<file path="config.mk">
export PLATFORM = ihp-sg13g2
export DESIGN_NAME = adder_pipe
export DESIGN_NICKNAME = d
export VERILOG_FILES = /design/src/rtl/adder_pipe_pkg.sv /design/src/rtl/adder_chunk.sv /design/src/rtl/adder_pipe.sv
export SDC_FILE = /design/constraint.sdc
export NUM_CORES = 1
export LEC_CHECK = 0
export ABC_AREA = 1
export BUFFER_PORTS_ARGS = -buffer_cell sg13g2_buf_2
export CAP_MARGIN = 20
export CORE_MARGIN = 35
export CORE_UTILIZATION = 24
export CTS_CLUSTER_DIAMETER = 60
export DETAILED_ROUTE_END_ITERATION = 12
export MAX_ROUTING_LAYER = Metal4
export PLACE_DENSITY_LB_ADDON = 0.05
export SYNTH_ARGS = -nofsm -noshare
export SYNTH_HDL_FRONTEND = slang
export SYNTH_SLANG_ARGS = --single-unit
export TNS_END_PERCENT = 20
</file>
<file path="constraint.sdc">
create_clock -name clk -period 1.15 [get_ports clk]
set_input_delay 0.1725 -clock clk [delete_from_list [all_inputs] [get_ports clk]]
set_output_delay 0.1725 -clock clk [all_outputs]
set_load 0.02 [all_outputs]
</file>
<file path="src/rtl/adder_pipe_pkg.sv">
// Shared constants and helpers for the chunked pipelined adder.
// Chunk width is derived here so the top and any wrapper agree on it.
package adder_pipe_pkg;

  localparam int MIN_WIDTH = 2;

  function automatic int chunk_w(input int width, input int stages);
    return width / stages;
  endfunction

  // A legal configuration splits WIDTH into STAGES equal, non-empty chunks.
  function automatic bit cfg_legal(input int width, input int stages);
    return (width >= MIN_WIDTH) && (stages >= 1) && (stages <= width) &&
           ((width % stages) == 0);
  endfunction

endpackage

</file>
<file path="src/rtl/adder_chunk.sv">
// CHUNK-bit combinational ripple-carry adder; one instance per pipeline stage.
module adder_chunk
  import adder_pipe_pkg::*;
#(
  parameter int CHUNK = 4
) (
  input  logic [CHUNK-1:0] a,
  input  logic [CHUNK-1:0] b,
  input  logic             ci,
  output logic [CHUNK-1:0] s,
  output logic             co
);

  logic [CHUNK:0] c;

  always_comb begin
    c    = '0;
    s    = '0;
    c[0] = ci;
    for (int i = 0; i < CHUNK; i++) begin
      s[i]   = a[i] ^ b[i] ^ c[i];
      c[i+1] = (a[i] & b[i]) | (c[i] & (a[i] ^ b[i]));
    end
    co = c[CHUNK];
  end

endmodule

</file>
<file path="src/rtl/adder_pipe.sv">
// Pipelined WIDTH-bit adder, one CHUNK-bit slice per stage with valid/ready flow.
// Optional ADDER_PIPE_OVF_EN adds a signed-overflow output aligned with sum.
module adder_pipe
  import adder_pipe_pkg::*;
#(
  parameter int WIDTH  = 16,
  parameter int STAGES = 4
) (
  input  logic             clk,
  input  logic             rst_n,
  input  logic [WIDTH-1:0] a,
  input  logic [WIDTH-1:0] b,
  input  logic             ci,
  input  logic             in_valid,
  output logic             in_ready,
  output logic [WIDTH-1:0] sum,
  output logic             co,
  output logic             out_valid,
  input  logic             out_ready
`ifdef ADDER_PIPE_OVF_EN
  ,
  output logic             ovf
`endif
);

  localparam int CHUNK  = chunk_w(WIDTH, STAGES);
  localparam bit CFG_OK = cfg_legal(WIDTH, STAGES);

  generate
    if (!CFG_OK) begin : g_bad_cfg
      $error("adder_pipe: WIDTH must be >= 2 and divisible by STAGES");
    end
  endgenerate

  logic [STAGES-1:0]            vld_q, vld_d, ld, src_vld;
  logic [STAGES-1:0]            c_q, c_d, c_src, c_out;
  logic [STAGES-1:0][WIDTH-1:0] a_q, a_d, b_q, b_d, s_q, s_d;
  logic [STAGES-1:0][WIDTH-1:0] a_src, b_src, s_src;
  logic [STAGES-1:0][CHUNK-1:0] ch_s;

  // Load chain: a stage may load if it is empty or its contents move on
  // this cycle; ripples combinationally back from out_ready.
  always_comb begin
    ld = '0;
    ld[STAGES-1] = !vld_q[STAGES-1] || out_ready;
    for (int k = STAGES - 2; k >= 0; k--)
      ld[k] = !vld_q[k] || ld[k+1];
  end

  // Each stage is fed by the previous stage's skew registers.
  always_comb begin
    a_src      = '0;
    b_src      = '0;
    s_src      = '0;
    c_src      = '0;
    src_vld    = '0;
    a_src[0]   = a;
    b_src[0]   = b;
    c_src[0]   = ci;
    src_vld[0] = in_valid;
    for (int k = 1; k < STAGES; k++) begin
      a_src[k]   = a_q[k-1];
      b_src[k]   = b_q[k-1];
      s_src[k]   = s_q[k-1];
      c_src[k]   = c_q[k-1];
      src_vld[k] = vld_q[k-1];
    end
  end

  generate
    for (genvar k = 0; k < STAGES; k++) begin : g_stage
      adder_chunk #(.CHUNK(CHUNK)) u_chunk (
        .a  (a_src[k][k*CHUNK +: CHUNK]),
        .b  (b_src[k][k*CHUNK +: CHUNK]),
        .ci (c_src[k]),
        .s  (ch_s[k]),
        .co (c_out[k])
      );
    end
  endgenerate

  // Data registers only capture when a real transaction arrives, so empty
  // stages keep their contents frozen.
  always_comb begin
    vld_d = vld_q;
    a_d   = a_q;
    b_d   = b_q;
    s_d   = s_q;
    c_d   = c_q;
    for (int k = 0; k < STAGES; k++) begin
      if (ld[k]) vld_d[k] = src_vld[k];
      if (ld[k] && src_vld[k]) begin
        a_d[k] = a_src[k];
        b_d[k] = b_src[k];
        s_d[k] = s_src[k];
        s_d[k][k*CHUNK +: CHUNK] = ch_s[k];
        c_d[k] = c_out[k];
      end
    end
  end

  always_ff @(posedge clk or negedge rst_n) begin
    if (!rst_n) begin
      vld_q <= '0;
      a_q   <= '0;
      b_q   <= '0;
      s_q   <= '0;
      c_q   <= '0;
    end else begin
      vld_q <= vld_d;
      a_q   <= a_d;
      b_q   <= b_d;
      s_q   <= s_d;
      c_q   <= c_d;
    end
  end

  assign in_ready  = ld[0];
  assign out_valid = vld_q[STAGES-1];
  assign sum       = s_q[STAGES-1];
  assign co        = c_q[STAGES-1];

`ifdef ADDER_PIPE_OVF_EN
  assign ovf = (a_q[STAGES-1][WIDTH-1] == b_q[STAGES-1][WIDTH-1]) &&
               (s_q[STAGES-1][WIDTH-1] != a_q[STAGES-1][WIDTH-1]);
`endif

  // Last-stage operand copies only feed the optional overflow flag.
  logic unused_ops;
  assign unused_ops = ^{a_q[STAGES-1], b_q[STAGES-1]};

endmodule

</file>
==> impl_metrics.py, run 1 <==
metrics = {
    "pwr": {
        "pwr-share-clk_pct": 26.0,
        "pwr-share-seq_pct": 54.4,
        "ir_drop_uv": 27200,
        "power.internal_mw": 9.26,
        "power_switching_mw": 2.52,
        "power_per_cell_area_mw_per_mm2": 1280,
        "share_comb_of_total_power_pct": 19.6,
        "leakagePower_nw": 1430,
        "sw_frac_of_total_pct": 21.4,
    },
    "synthesis": {
        "synthFlopType": "dfrbpq_1",
        "synthesis.nets": 431,
        "synthDominantCellAreaShare_pct": 60.9,
        "ys.warnings.count": 1,
        "yosysSeqAreaShare_pct": 60.9,
        "yosys.cell_types.count": 20,
        "synth_most_common_cell": "dfrbpq_1",
        "synth.cell_area_mm2": 0.00772,
        "synth.avg_cell_area_um2": 19.6,
        "post_synth_main_area_contributors": "dfrbpq_1 61%, mux2_1 11%, nand2_1 7.1%",
        "synth.cells.most_frequent": "96 x dfrbpq_1, 76 x nand2_1, 45 x mux2_1",
        "synth.ff_latch_count": 96,
        "synth.largest_area_cell": "dfrbpq_1",
        "syn_inst": 394,
    },
    "min_path": {
        "timing.hold.worst.class": "input pin to register",
    },
    "sta": {
        "setup_tns_ns": 0,
        "final.period_utilization_pct": 96.7,
        "worst_slew_pin_slew_ns": 0.222,
        "worst_slew_margin_rel_pct": 91.1,
        "grt_setup_unrepaired": "true",
        "hold_viol_final": 0,
        "min_period_ns": 1.11,
        "timing.fmax_ghz": 0.899,
        "fin_hold_ws_ns": 0.0539,
        "final-max-slew-violation-count": 0,
        "timing.clock.skew_ns": 0.00210,
        "final_report_setup_violation_count": 0,
        "drv_fanout": 1,
    },
    "cts": {
        "clock_tree.buffer_depth": 2,
        "worst_skew_pair.late_latency_ns": 0.30,
        "cts_sinks": 96,
        "tritoncts.num_buffers": 17,
        "clock_tree_from_tritoncts": "built",
        "hold_buffers": 0,
        "cts_max_level": 4,
        "clock_tree.root_cell": "buf_8",
        "clkTransAtPathRegs_ns": 0.03,
    },
    "worst_setup_path": {
        "critPathArrivalTime_ns": 0.94,
        "worst-setup-path-type": "register to output port",
        "critPathBufInv": 3,
        "critical_path.startpoint_type": "register",
        "timing.critical_path.cells": "nand2b_2 > nor2_2 > inv_2 > nor2_2 > nand2_2 > buf_2 > buf_8",
        "max_stage_delay_ns": 0.19,
        "cp_data_required_time_ns": 0.98,
        "critPathMaxFanout": 2,
        "worst_path_max_delay_cell": "dfrbpq_2",
        "critical_path_capture_point_type": "output port",
        "crit_family": "simple AND/OR/NAND/NOR gates",
        "crit_top_cell": "nor2_2",
    },
    "cells_and_area": {
        "n_antenna_cell": 0,
        "final_design_area_no_fill_mm2": 0.00920,
        "final_net_count": 531,
        "layout.filler_cells": 2054,
        "drive_gt1_share_pct": 20.9,
        "area.growth.synth_to_final_pct": 19.2,
    },
    "floorplanning": {
        "design.die.area_mm2": 0.0622,
        "rows": 46,
        "die_height_um": 249,
        "floorplan.initialDensity_pct": 24.8,
        "io_pins": 56,
        "number_of_well_taps": 0,
        "die_x_um": 249,
        "fp.coreArea_mm2": 0.0311,
    },
    "route": {
        "drt-vias-per-instance": 5.46,
        "totalWireLength_um": 13600,
        "detailroute.via_count": 2685,
        "ant_nets": 0,
        "detail_route.wl_per_cell_um": 27.7,
        "detail_route.iter0.violations": 57,
        "drc": 0,
        "drt_first_pass_iters": 4,
    },
    "place": {
        "place.detailed.hpwl_um": 10800,
        "placedInstanceArea_mm2": 0.00838,
        "number_of_input_and_output_port_buffers_inserted": 55,
        "gp_congestion": 0.607,
    },
    "global_route": {
        "initial_antenna_violation_count": 0,
        "global_route_wire_length_before_repair_um": 20800,
        "grt_start_max_net_pins": 17,
        "number_of_global_route_vias_before_repair": 3089,
        "grt_overflow_total": 0,
        "globalRouteTotalUtil_pct": 4.29,
    },
    "run_status": {
        "violated_checks": "max-fanout violations",
        "run_status": "finished with violations",
    },
    "job": {
        "max_cap_viol_count": 0,
    },
}
-- final cells by class --
class / instances / area (um2) / share of cell area, %
Sequential cell: 96 / 4700 / 51.1
Timing Repair Buffer: 110 / 1060 / 11.5
Inverter: 30 / 165 / 1.79
Clock buffer: 17 / 749 / 8.14
Multi-Input combinational cell: 239 / 2530 / 27.4
-- path summary, 6_finish.rpt --
path,start,to,slack [ns],cells past startpoint
worst max-delay path,vld_q[3],in_ready,0.04,7
worst min-delay path,a[14],a_q[14],0.05,3
worst max register to register,vld_q[2],b_q[24],0.10,8
worst min register to register,b_q[14],b_q[30],0.29,2
max in group asynchronous,rst_n,s_q[17],0.59,3
min in group asynchronous,rst_n,a_q[8],0.15,1
-- worst reg2reg max path, delay by kind of cell (launching register included) --
| family | cells | stage delay (ns) |
|---|---|---|
| buffers and inverters | 4 | 0.34 |
| and+or+nand+nor | 3 | 0.25 |
| DFF | 1 | 0.17 |
| muxes | 1 | 0.17 |
-- routing by layer --
layer | vias to the layer above | part of all wire (%) | routed length [um] | track usage [%]
Metal5 | - | 0 | 0 | -
Metal4 | 0 | 0.037 | 5 | 0
Metal3 | 2 | 52 | 7100 | 5.95
Metal2 | 1153 | 48 | 6520 | 6.49
Metal1 | 1530 | - | - | -
-- per-stage QoR --
step	total power, mW	util, %	std cells	setup slack, ns
after floorplan	8.08	-	394	0.0689
after global placement	8.85	26.9	468	-0.00675
after detailed placement	8.86	26.9	468	-0.0496
after CTS	12.0	29.5	489	-0.00402
after global routing	12.5	29.6	492	-0.0388
final	11.8	29.6	492	0.0377
-- kinds of logic after synthesis --
logic type      count (synthesis)  share of synthesized area, %
compound gates                 44                          5.17
xor+xnor                       24                          4.51
simple gates                  126                          12.5
buf+inv                        59                          6.35
mux                            45                          10.6
flops                          96                          60.9
-- registers in the layout, summed over array words and instances (netlist names) --
name,count
c_q,4
s_q,24
a_q,24
sum,16
vld_q,4
b_q,24
-- power by group through the flow --
stage / Clock, mW / Combinational [mW] / Sequential, mW
finish: 3.06 / 2.31 / 6.42
floorplan: 0 / 1.74 / 6.34
global placement: 0 / 2.36 / 6.49
global route: 3.28 / 2.68 / 6.54
CTS: 3.15 / 2.39 / 6.46
detailed placement: 0 / 2.37 / 6.49
-- cell usage in the layout (no fill, tap or decap), drive strengths merged, types with 3 or more instances in the layout --
master  Yosys  layout
a21oi      27      27
xnor2      12      12
o21ai      17      17
inv        30      30
nand3       8       8
mux2       45      45
dfrbpq     96      96
xor2       12      12
nand2b      3       3
nor2       35      35
buf        29     127
nand2      78      78
-- what timing repair did --
item	4_1_cts	5_1_grt
hold endpoints to repair	0	0
pin swaps	2	2
endpoints found under the setup margin	1	10
gates resized for setup	2	4
setup buffers	4	3
No activity file was read; power rests on OpenSTA's default activity.
==> inputs of run 2 (changes only) <==
Settings changed: ABC_AREA 1 to default.
==> impl_metrics.py, run 2 <==
metrics = {
    "synthesis": {
        "synth-simple-area-share_pct": 6.55,
        "synthDominantCellAreaShare_pct": 60.0,
        "synth.largest_area_cell": "dfrbpq_1",
        "synth.avg_cell_area_um2": 22.1,
        "synthFlopType": "dfrbpq_1",
        "synth.mux.area_fraction_pct": 17.4,
        "yosysSeqAreaShare_pct": 60.0,
        "synth_most_common_cell": "dfrbpq_1",
        "largest_family_of_logic_cells_by_synthesized_area": "multiplexers",
        "synthesis.nets": 391,
        "synth-xor-area-share_pct": 5.93,
        "yosys.cell_types.count": 26,
        "synth.cells.most_frequent": "96 x dfrbpq_1, 75 x mux2_1, 28 x o21ai_1",
        "ys.warnings.count": 1,
        "synth.ff_latch_count": 96,
        "post_synth_main_area_contributors": "dfrbpq_1 60%, mux2_1 17%, xnor2_1 4.4%",
        "synth.cell_area_mm2": 0.00784,
        "syn_inst": 354,
        "synth_compound_area_share_pct": 6.06,
    },
    "cells_and_area": {
        "layout.cells.most_common_list": "94 x dfrbpq_1, 75 x mux2_1, 68 x buf_2, 31 x buf_1, 28 x o21ai_1",
        "finish.utilization_pct": 30.0,
        "n_antenna_cell": 0,
        "drive_gt1_share_pct": 23.1,
        "layout_top_registers": "a_q (24), b_q (24), s_q (24)",
        "final_design_area_no_fill_mm2": 0.00961,
        "area.growth.synth_to_final_pct": 22.6,
        "final_common_cell": "dfrbpq_1",
        "final_net_count": 483,
    },
    "sta": {
        "final.period_utilization_pct": 99.6,
        "timing.fmax_ghz": 0.873,
        "min_period_ns": 1.14,
        "hold_viol_final": 0,
        "drv_fanout": 1,
        "timing.clock.skew_ns": 0.00495,
        "final-max-slew-violation-count": 0,
        "worst_slew_pin_slew_ns": 0.232,
        "worst_slew_margin_rel_pct": 90.8,
        "grt_setup_unrepaired": "true",
        "final_critical_path_setup_slack_ns": 0.00517,
        "fin_hold_ws_ns": 0.0616,
        "final_report_setup_violation_count": 0,
    },
    "global_route": {
        "global_route_wire_length_before_repair_um": 20700,
        "globalRouteTotalUtil_pct": 4.27,
        "number_of_global_route_vias_before_repair": 2983,
        "initial_antenna_violation_count": 0,
        "grt_overflow_total": 0,
        "grt_start_max_net_pins": 17,
    },
    "route": {
        "routed-wl-metal4_um": 34,
        "metal3_length_um": 7290,
        "highest-signal-layer": "Metal4",
        "drt_first_pass_iters": 4,
        "detail_route.wl_per_cell_um": 29.8,
        "ant_nets": 0,
        "detail_route.iter0.violations": 88,
        "drt-vias-per-instance": 5.71,
        "detailroute.via_count": 2620,
        "totalWireLength_um": 13700,
        "drc": 0,
        "metal2Wirelength_um": 6350,
    },
    "floorplanning": {
        "design.die.area_mm2": 0.0628,
        "number_of_well_taps": 0,
        "fp.coreArea_mm2": 0.0321,
        "floorplan.initialDensity_pct": 24.4,
        "rows": 47,
        "io_pins": 56,
        "die_height_um": 251,
        "die_x_um": 251,
    },
    "pwr": {
        "power_per_cell_area_mw_per_mm2": 1240,
        "power_mw": 11.9,
        "ir_drop_uv": 10800,
        "leakagePower_nw": 1470,
    },
    "cts": {
        "clkTransAtPathRegs_ns": 0.03,
        "cts_sinks": 96,
        "clock_tree.root_cell": "buf_8",
        "cts_max_level": 4,
        "tritoncts.num_buffers": 17,
        "worst_skew_pair.late_latency_ns": 0.30,
        "clock_tree_from_tritoncts": "built",
        "hold_buffers": 0,
        "clock_tree.buffer_depth": 2,
    },
    "place": {
        "gp_congestion": 0.609,
        "placedInstanceArea_mm2": 0.00859,
        "post-place-ws_ns": -0.000435,
        "number_of_input_and_output_port_buffers_inserted": 55,
        "place.detailed.hpwl_um": 10900,
    },
    "job": {
        "max_cap_viol_count": 0,
    },
    "worst_setup_path": {
        "critical_path.startpoint_type": "register",
        "critical_path_capture_point_type": "register",
        "cp_data_required_time_ns": 1.33,
        "worst-setup-path-type": "register to register",
        "critPathArrivalTime_ns": 1.33,
        "critPathMaxFanout": 8,
    },
    "min_path": {
        "timing.hold.worst.class": "input pin to register",
    },
    "run_status": {
        "violated_checks": "max-fanout violations",
        "run_status": "finished with violations",
    },
}
[run 2: cell count changes after synthesis, moves of 11 or more]
cell / previous run / this run
o21ai_1: 17 / 28
nand2_1: 76 / 26
mux2_1: 45 / 75
inv_1: 29 / 14
nor2_1: 32 / 11
a21oi_1: 27 / 9
xnor2_1: 12 / 24
[run 2: logic make-up after synthesis]
family | count (synthesis)
AOI/OAI and AO/OA | 48
xor gates and xnor gates | 32
buffers and inverters | 41
DFF | 96
muxes | 75
and+or+nand+nor | 62
[run 2: routing by layer]
| layer | global-route usage, % | vias to the layer above |
|---|---|---|
| Metal1 | - | 1479 |
| Metal2 | 6.30 | 1131 |
| Metal3 | 6.05 | 10 |
| Metal4 | 0 | 0 |
| Metal5 | - | - |
[run 2: what timing repair did]
item	CTS	global route
hold endpoints to repair	0	0
resized for setup	2	15
endpoints found under the setup margin	1	72
setup buffers	4	3
pin swaps	1	2
[run 2: path summary, 6_finish.rpt]
path                                from      end  cells past startpoint  slack (ns)
worst max-delay path            vld_q[3]  s_q[18]                      8       0.005
worst min-delay path                a[4]   a_q[4]                      2        0.06
worst max register to register  vld_q[3]  s_q[18]                      8       0.005
worst min register to register    s_q[1]   s_q[1]                      2        0.28
max in group asynchronous          rst_n  s_q[37]                      3        0.65
min in group asynchronous          rst_n  a_q[46]                      1        0.15
[run 2: through the flow]
stage / std cells / setup TNS, ns
5_1_grt: 459 / -1.33
6_report: 459 / 0
4_1_cts: 456 / -0.0711
2_1_floorplan: 354 / -0.972
3_3_place_gp: 420 / -0.0513
3_5_place_dp: 420 / -0.000435
[run 2: critical path: stages (launching register included)]
cell and delay (ns):
dfrbpq_2 0.18, buf_2 0.08, buf_8 0.07, nand3b_1 0.13, o21ai_1 0.12, buf_2 0.12, buf_2 0.10, buf_8 0.09
mux2_1 0.15
[run 2: where the power goes]
group          switching, mW  internal [mW]
Clock                   1.01           2.23
Sequential             0.502           5.97
Combinational          0.948           1.25
[run 2: cell type report]
| type | count | area, um2 |
|---|---|---|
| inverter | 14 | 76.2 |
| multi-input combinational | 217 | 2820 |
| timing repair buffer | 100 | 1140 |
| sequential | 96 | 4710 |
| fill | 2114 | 22500 |
| clock buffer | 32 | 858 |
==> inputs of run 3 (changes only) <==
Settings changed: PLACE_DENSITY_LB_ADDON 0.05 to default.
==> impl_metrics.py, run 3 (synthesis gave the netlist of run 2 again) <==
metrics = {
    "sta": {
        "final_critical_path_setup_slack_ns": 0.0351,
        "final_report_setup_violation_count": 0,
        "timing.clock.skew_ns": 0.00708,
        "worst_slew_pin_slew_ns": 0.224,
        "drv_fanout": 1,
        "timing.fmax_ghz": 0.897,
        "fin_hold_ws_ns": 0.0652,
        "min_period_ns": 1.11,
        "setup_tns_ns": 0,
        "grt_setup_unrepaired": "true",
        "final.period_utilization_pct": 96.9,
        "hold_viol_final": 0,
        "final-max-slew-violation-count": 0,
        "worst_slew_margin_rel_pct": 91.1,
    },
    "pwr": {
        "leakagePower_nw": 1480,
        "power_per_cell_area_mw_per_mm2": 1240,
        "power_mw": 11.9,
        "ir_drop_uv": 12300,
    },
    "cts": {
        "cts_sinks": 96,
        "cts_max_level": 4,
        "hold_buffers": 0,
        "clock_tree.buffer_depth": 2,
        "clock_tree.root_cell": "buf_8",
        "clock_tree_from_tritoncts": "built",
        "tritoncts.num_buffers": 17,
        "worst_skew_pair.late_latency_ns": 0.30,
        "clkTransAtPathRegs_ns": 0.03,
    },
    "worst_setup_path": {
        "critical_path.startpoint_type": "register",
        "critPathMaxFanout": 2,
        "cp_data_required_time_ns": 0.98,
        "rr_startpoint": "vld_q[3]",
        "critPathArrivalTime_ns": 0.94,
        "worst-setup-path-type": "register to output port",
        "cp-startpoint": "vld_q[3]",
        "critical_path_capture_point_type": "output port",
    },
    "floorplanning": {
        "design.die.area_mm2": 0.0628,
        "rows": 47,
        "io_pins": 56,
        "number_of_well_taps": 0,
        "die_x_um": 251,
        "fp.coreArea_mm2": 0.0321,
        "die_height_um": 251,
        "floorplan.initialDensity_pct": 24.4,
    },
    "route": {
        "drt_first_pass_iters": 4,
        "detail_route.iter0.violations": 130,
        "highest-signal-layer": "Metal4",
        "drc": 0,
        "totalWireLength_um": 13400,
        "metal3_length_um": 5790,
        "metal2Wirelength_um": 7200,
        "ant_nets": 0,
        "routed-wl-metal4_um": 435,
        "detailroute.via_count": 2706,
        "detail_route.wl_per_cell_um": 28.8,
        "drt-vias-per-instance": 5.81,
    },
    "place": {
        "number_of_input_and_output_port_buffers_inserted": 55,
        "post-place-ws_ns": 0.0622,
        "gp_congestion": 0.616,
        "placedInstanceArea_mm2": 0.00848,
        "place.detailed.hpwl_um": 10900,
    },
    "min_path": {
        "worstHoldStart": "a[6]",
        "timing.hold.worst.class": "input pin to register",
    },
    "cells_and_area": {
        "final_net_count": 490,
        "final_design_area_no_fill_mm2": 0.00955,
        "layout.cells.most_common_list": "95 x dfrbpq_1, 75 x mux2_1, 67 x buf_2, 43 x buf_1, 28 x o21ai_1",
        "area.growth.synth_to_final_pct": 21.8,
        "layout_top_registers": "a_q (24), b_q (24), s_q (24)",
        "final_common_cell": "dfrbpq_1",
        "n_antenna_cell": 0,
        "drive_gt1_share_pct": 21.5,
    },
    "global_route": {
        "grt_overflow_total": 0,
        "globalRouteTotalUtil_pct": 3.99,
        "grt_start_max_net_pins": 17,
        "number_of_global_route_vias_before_repair": 2887,
        "initial_antenna_violation_count": 0,
        "global_route_wire_length_before_repair_um": 19800,
    },
    "job": {
        "max_cap_viol_count": 0,
    },
    "run_status": {
        "run_status": "finished with violations",
        "violated_checks": "max-fanout violations",
    },
}
run 3: metal layers:
| metal | up-vias | global-route usage, % |
|---|---|---|
| Metal4 | 0 | 0.193 |
| Metal2 | 1169 | 7.14 |
| Metal5 | - | - |
| Metal3 | 44 | 4.51 |
| Metal1 | 1493 | - |
run 3: area by class of cell:
class | count | area (um2)
inverter | 14 | 76.2
sequential | 96 | 4700
fill | 2075 | 22500
timing repair buffer | 107 | 1090
clock buffer | 32 | 858
multi-input combinational | 217 | 2820
run 3: power by group:
group	switching (mW)	total, mW	internal [mW]
clock network	0.971	3.20	2.23
logic	0.983	2.20	1.22
registers	0.497	6.47	5.97
total	2.45	11.9	9.42
run 3: what timing repair did:
action / in CTS / in global routing
pin swaps: 0 / 3
setup endpoints to repair: 1 / 60
setup buffers: 5 / 10
gates resized for setup: 2 / 15
run 3: path summary, 6_finish.rpt:
path                            slack [ns]       end  cells after the start
worst min-delay path                  0.07    a_q[6]                      2
max in group asynchronous             0.63    c_q[0]                      3
worst max-delay path                  0.04  in_ready                      4
worst min register to register        0.28   sum[15]                      2
min in group asynchronous             0.13   sum[14]                      1
worst max register to register        0.05   s_q[19]                      6
run 3: critical path: stages, from the launching register on:
cell,delay (ns)
dfrbpq_2,0.18
nor2b_2,0.11
nand4_1,0.13
buf_2,0.14
buf_8,0.09
run 3: stage by stage:
stage	util, %	cells
after CTS	29.3	457
after global routing	29.8	466
after global placement	26.5	420
after floorplan	-	354
after detailed placement	26.5	420
final	29.8	466
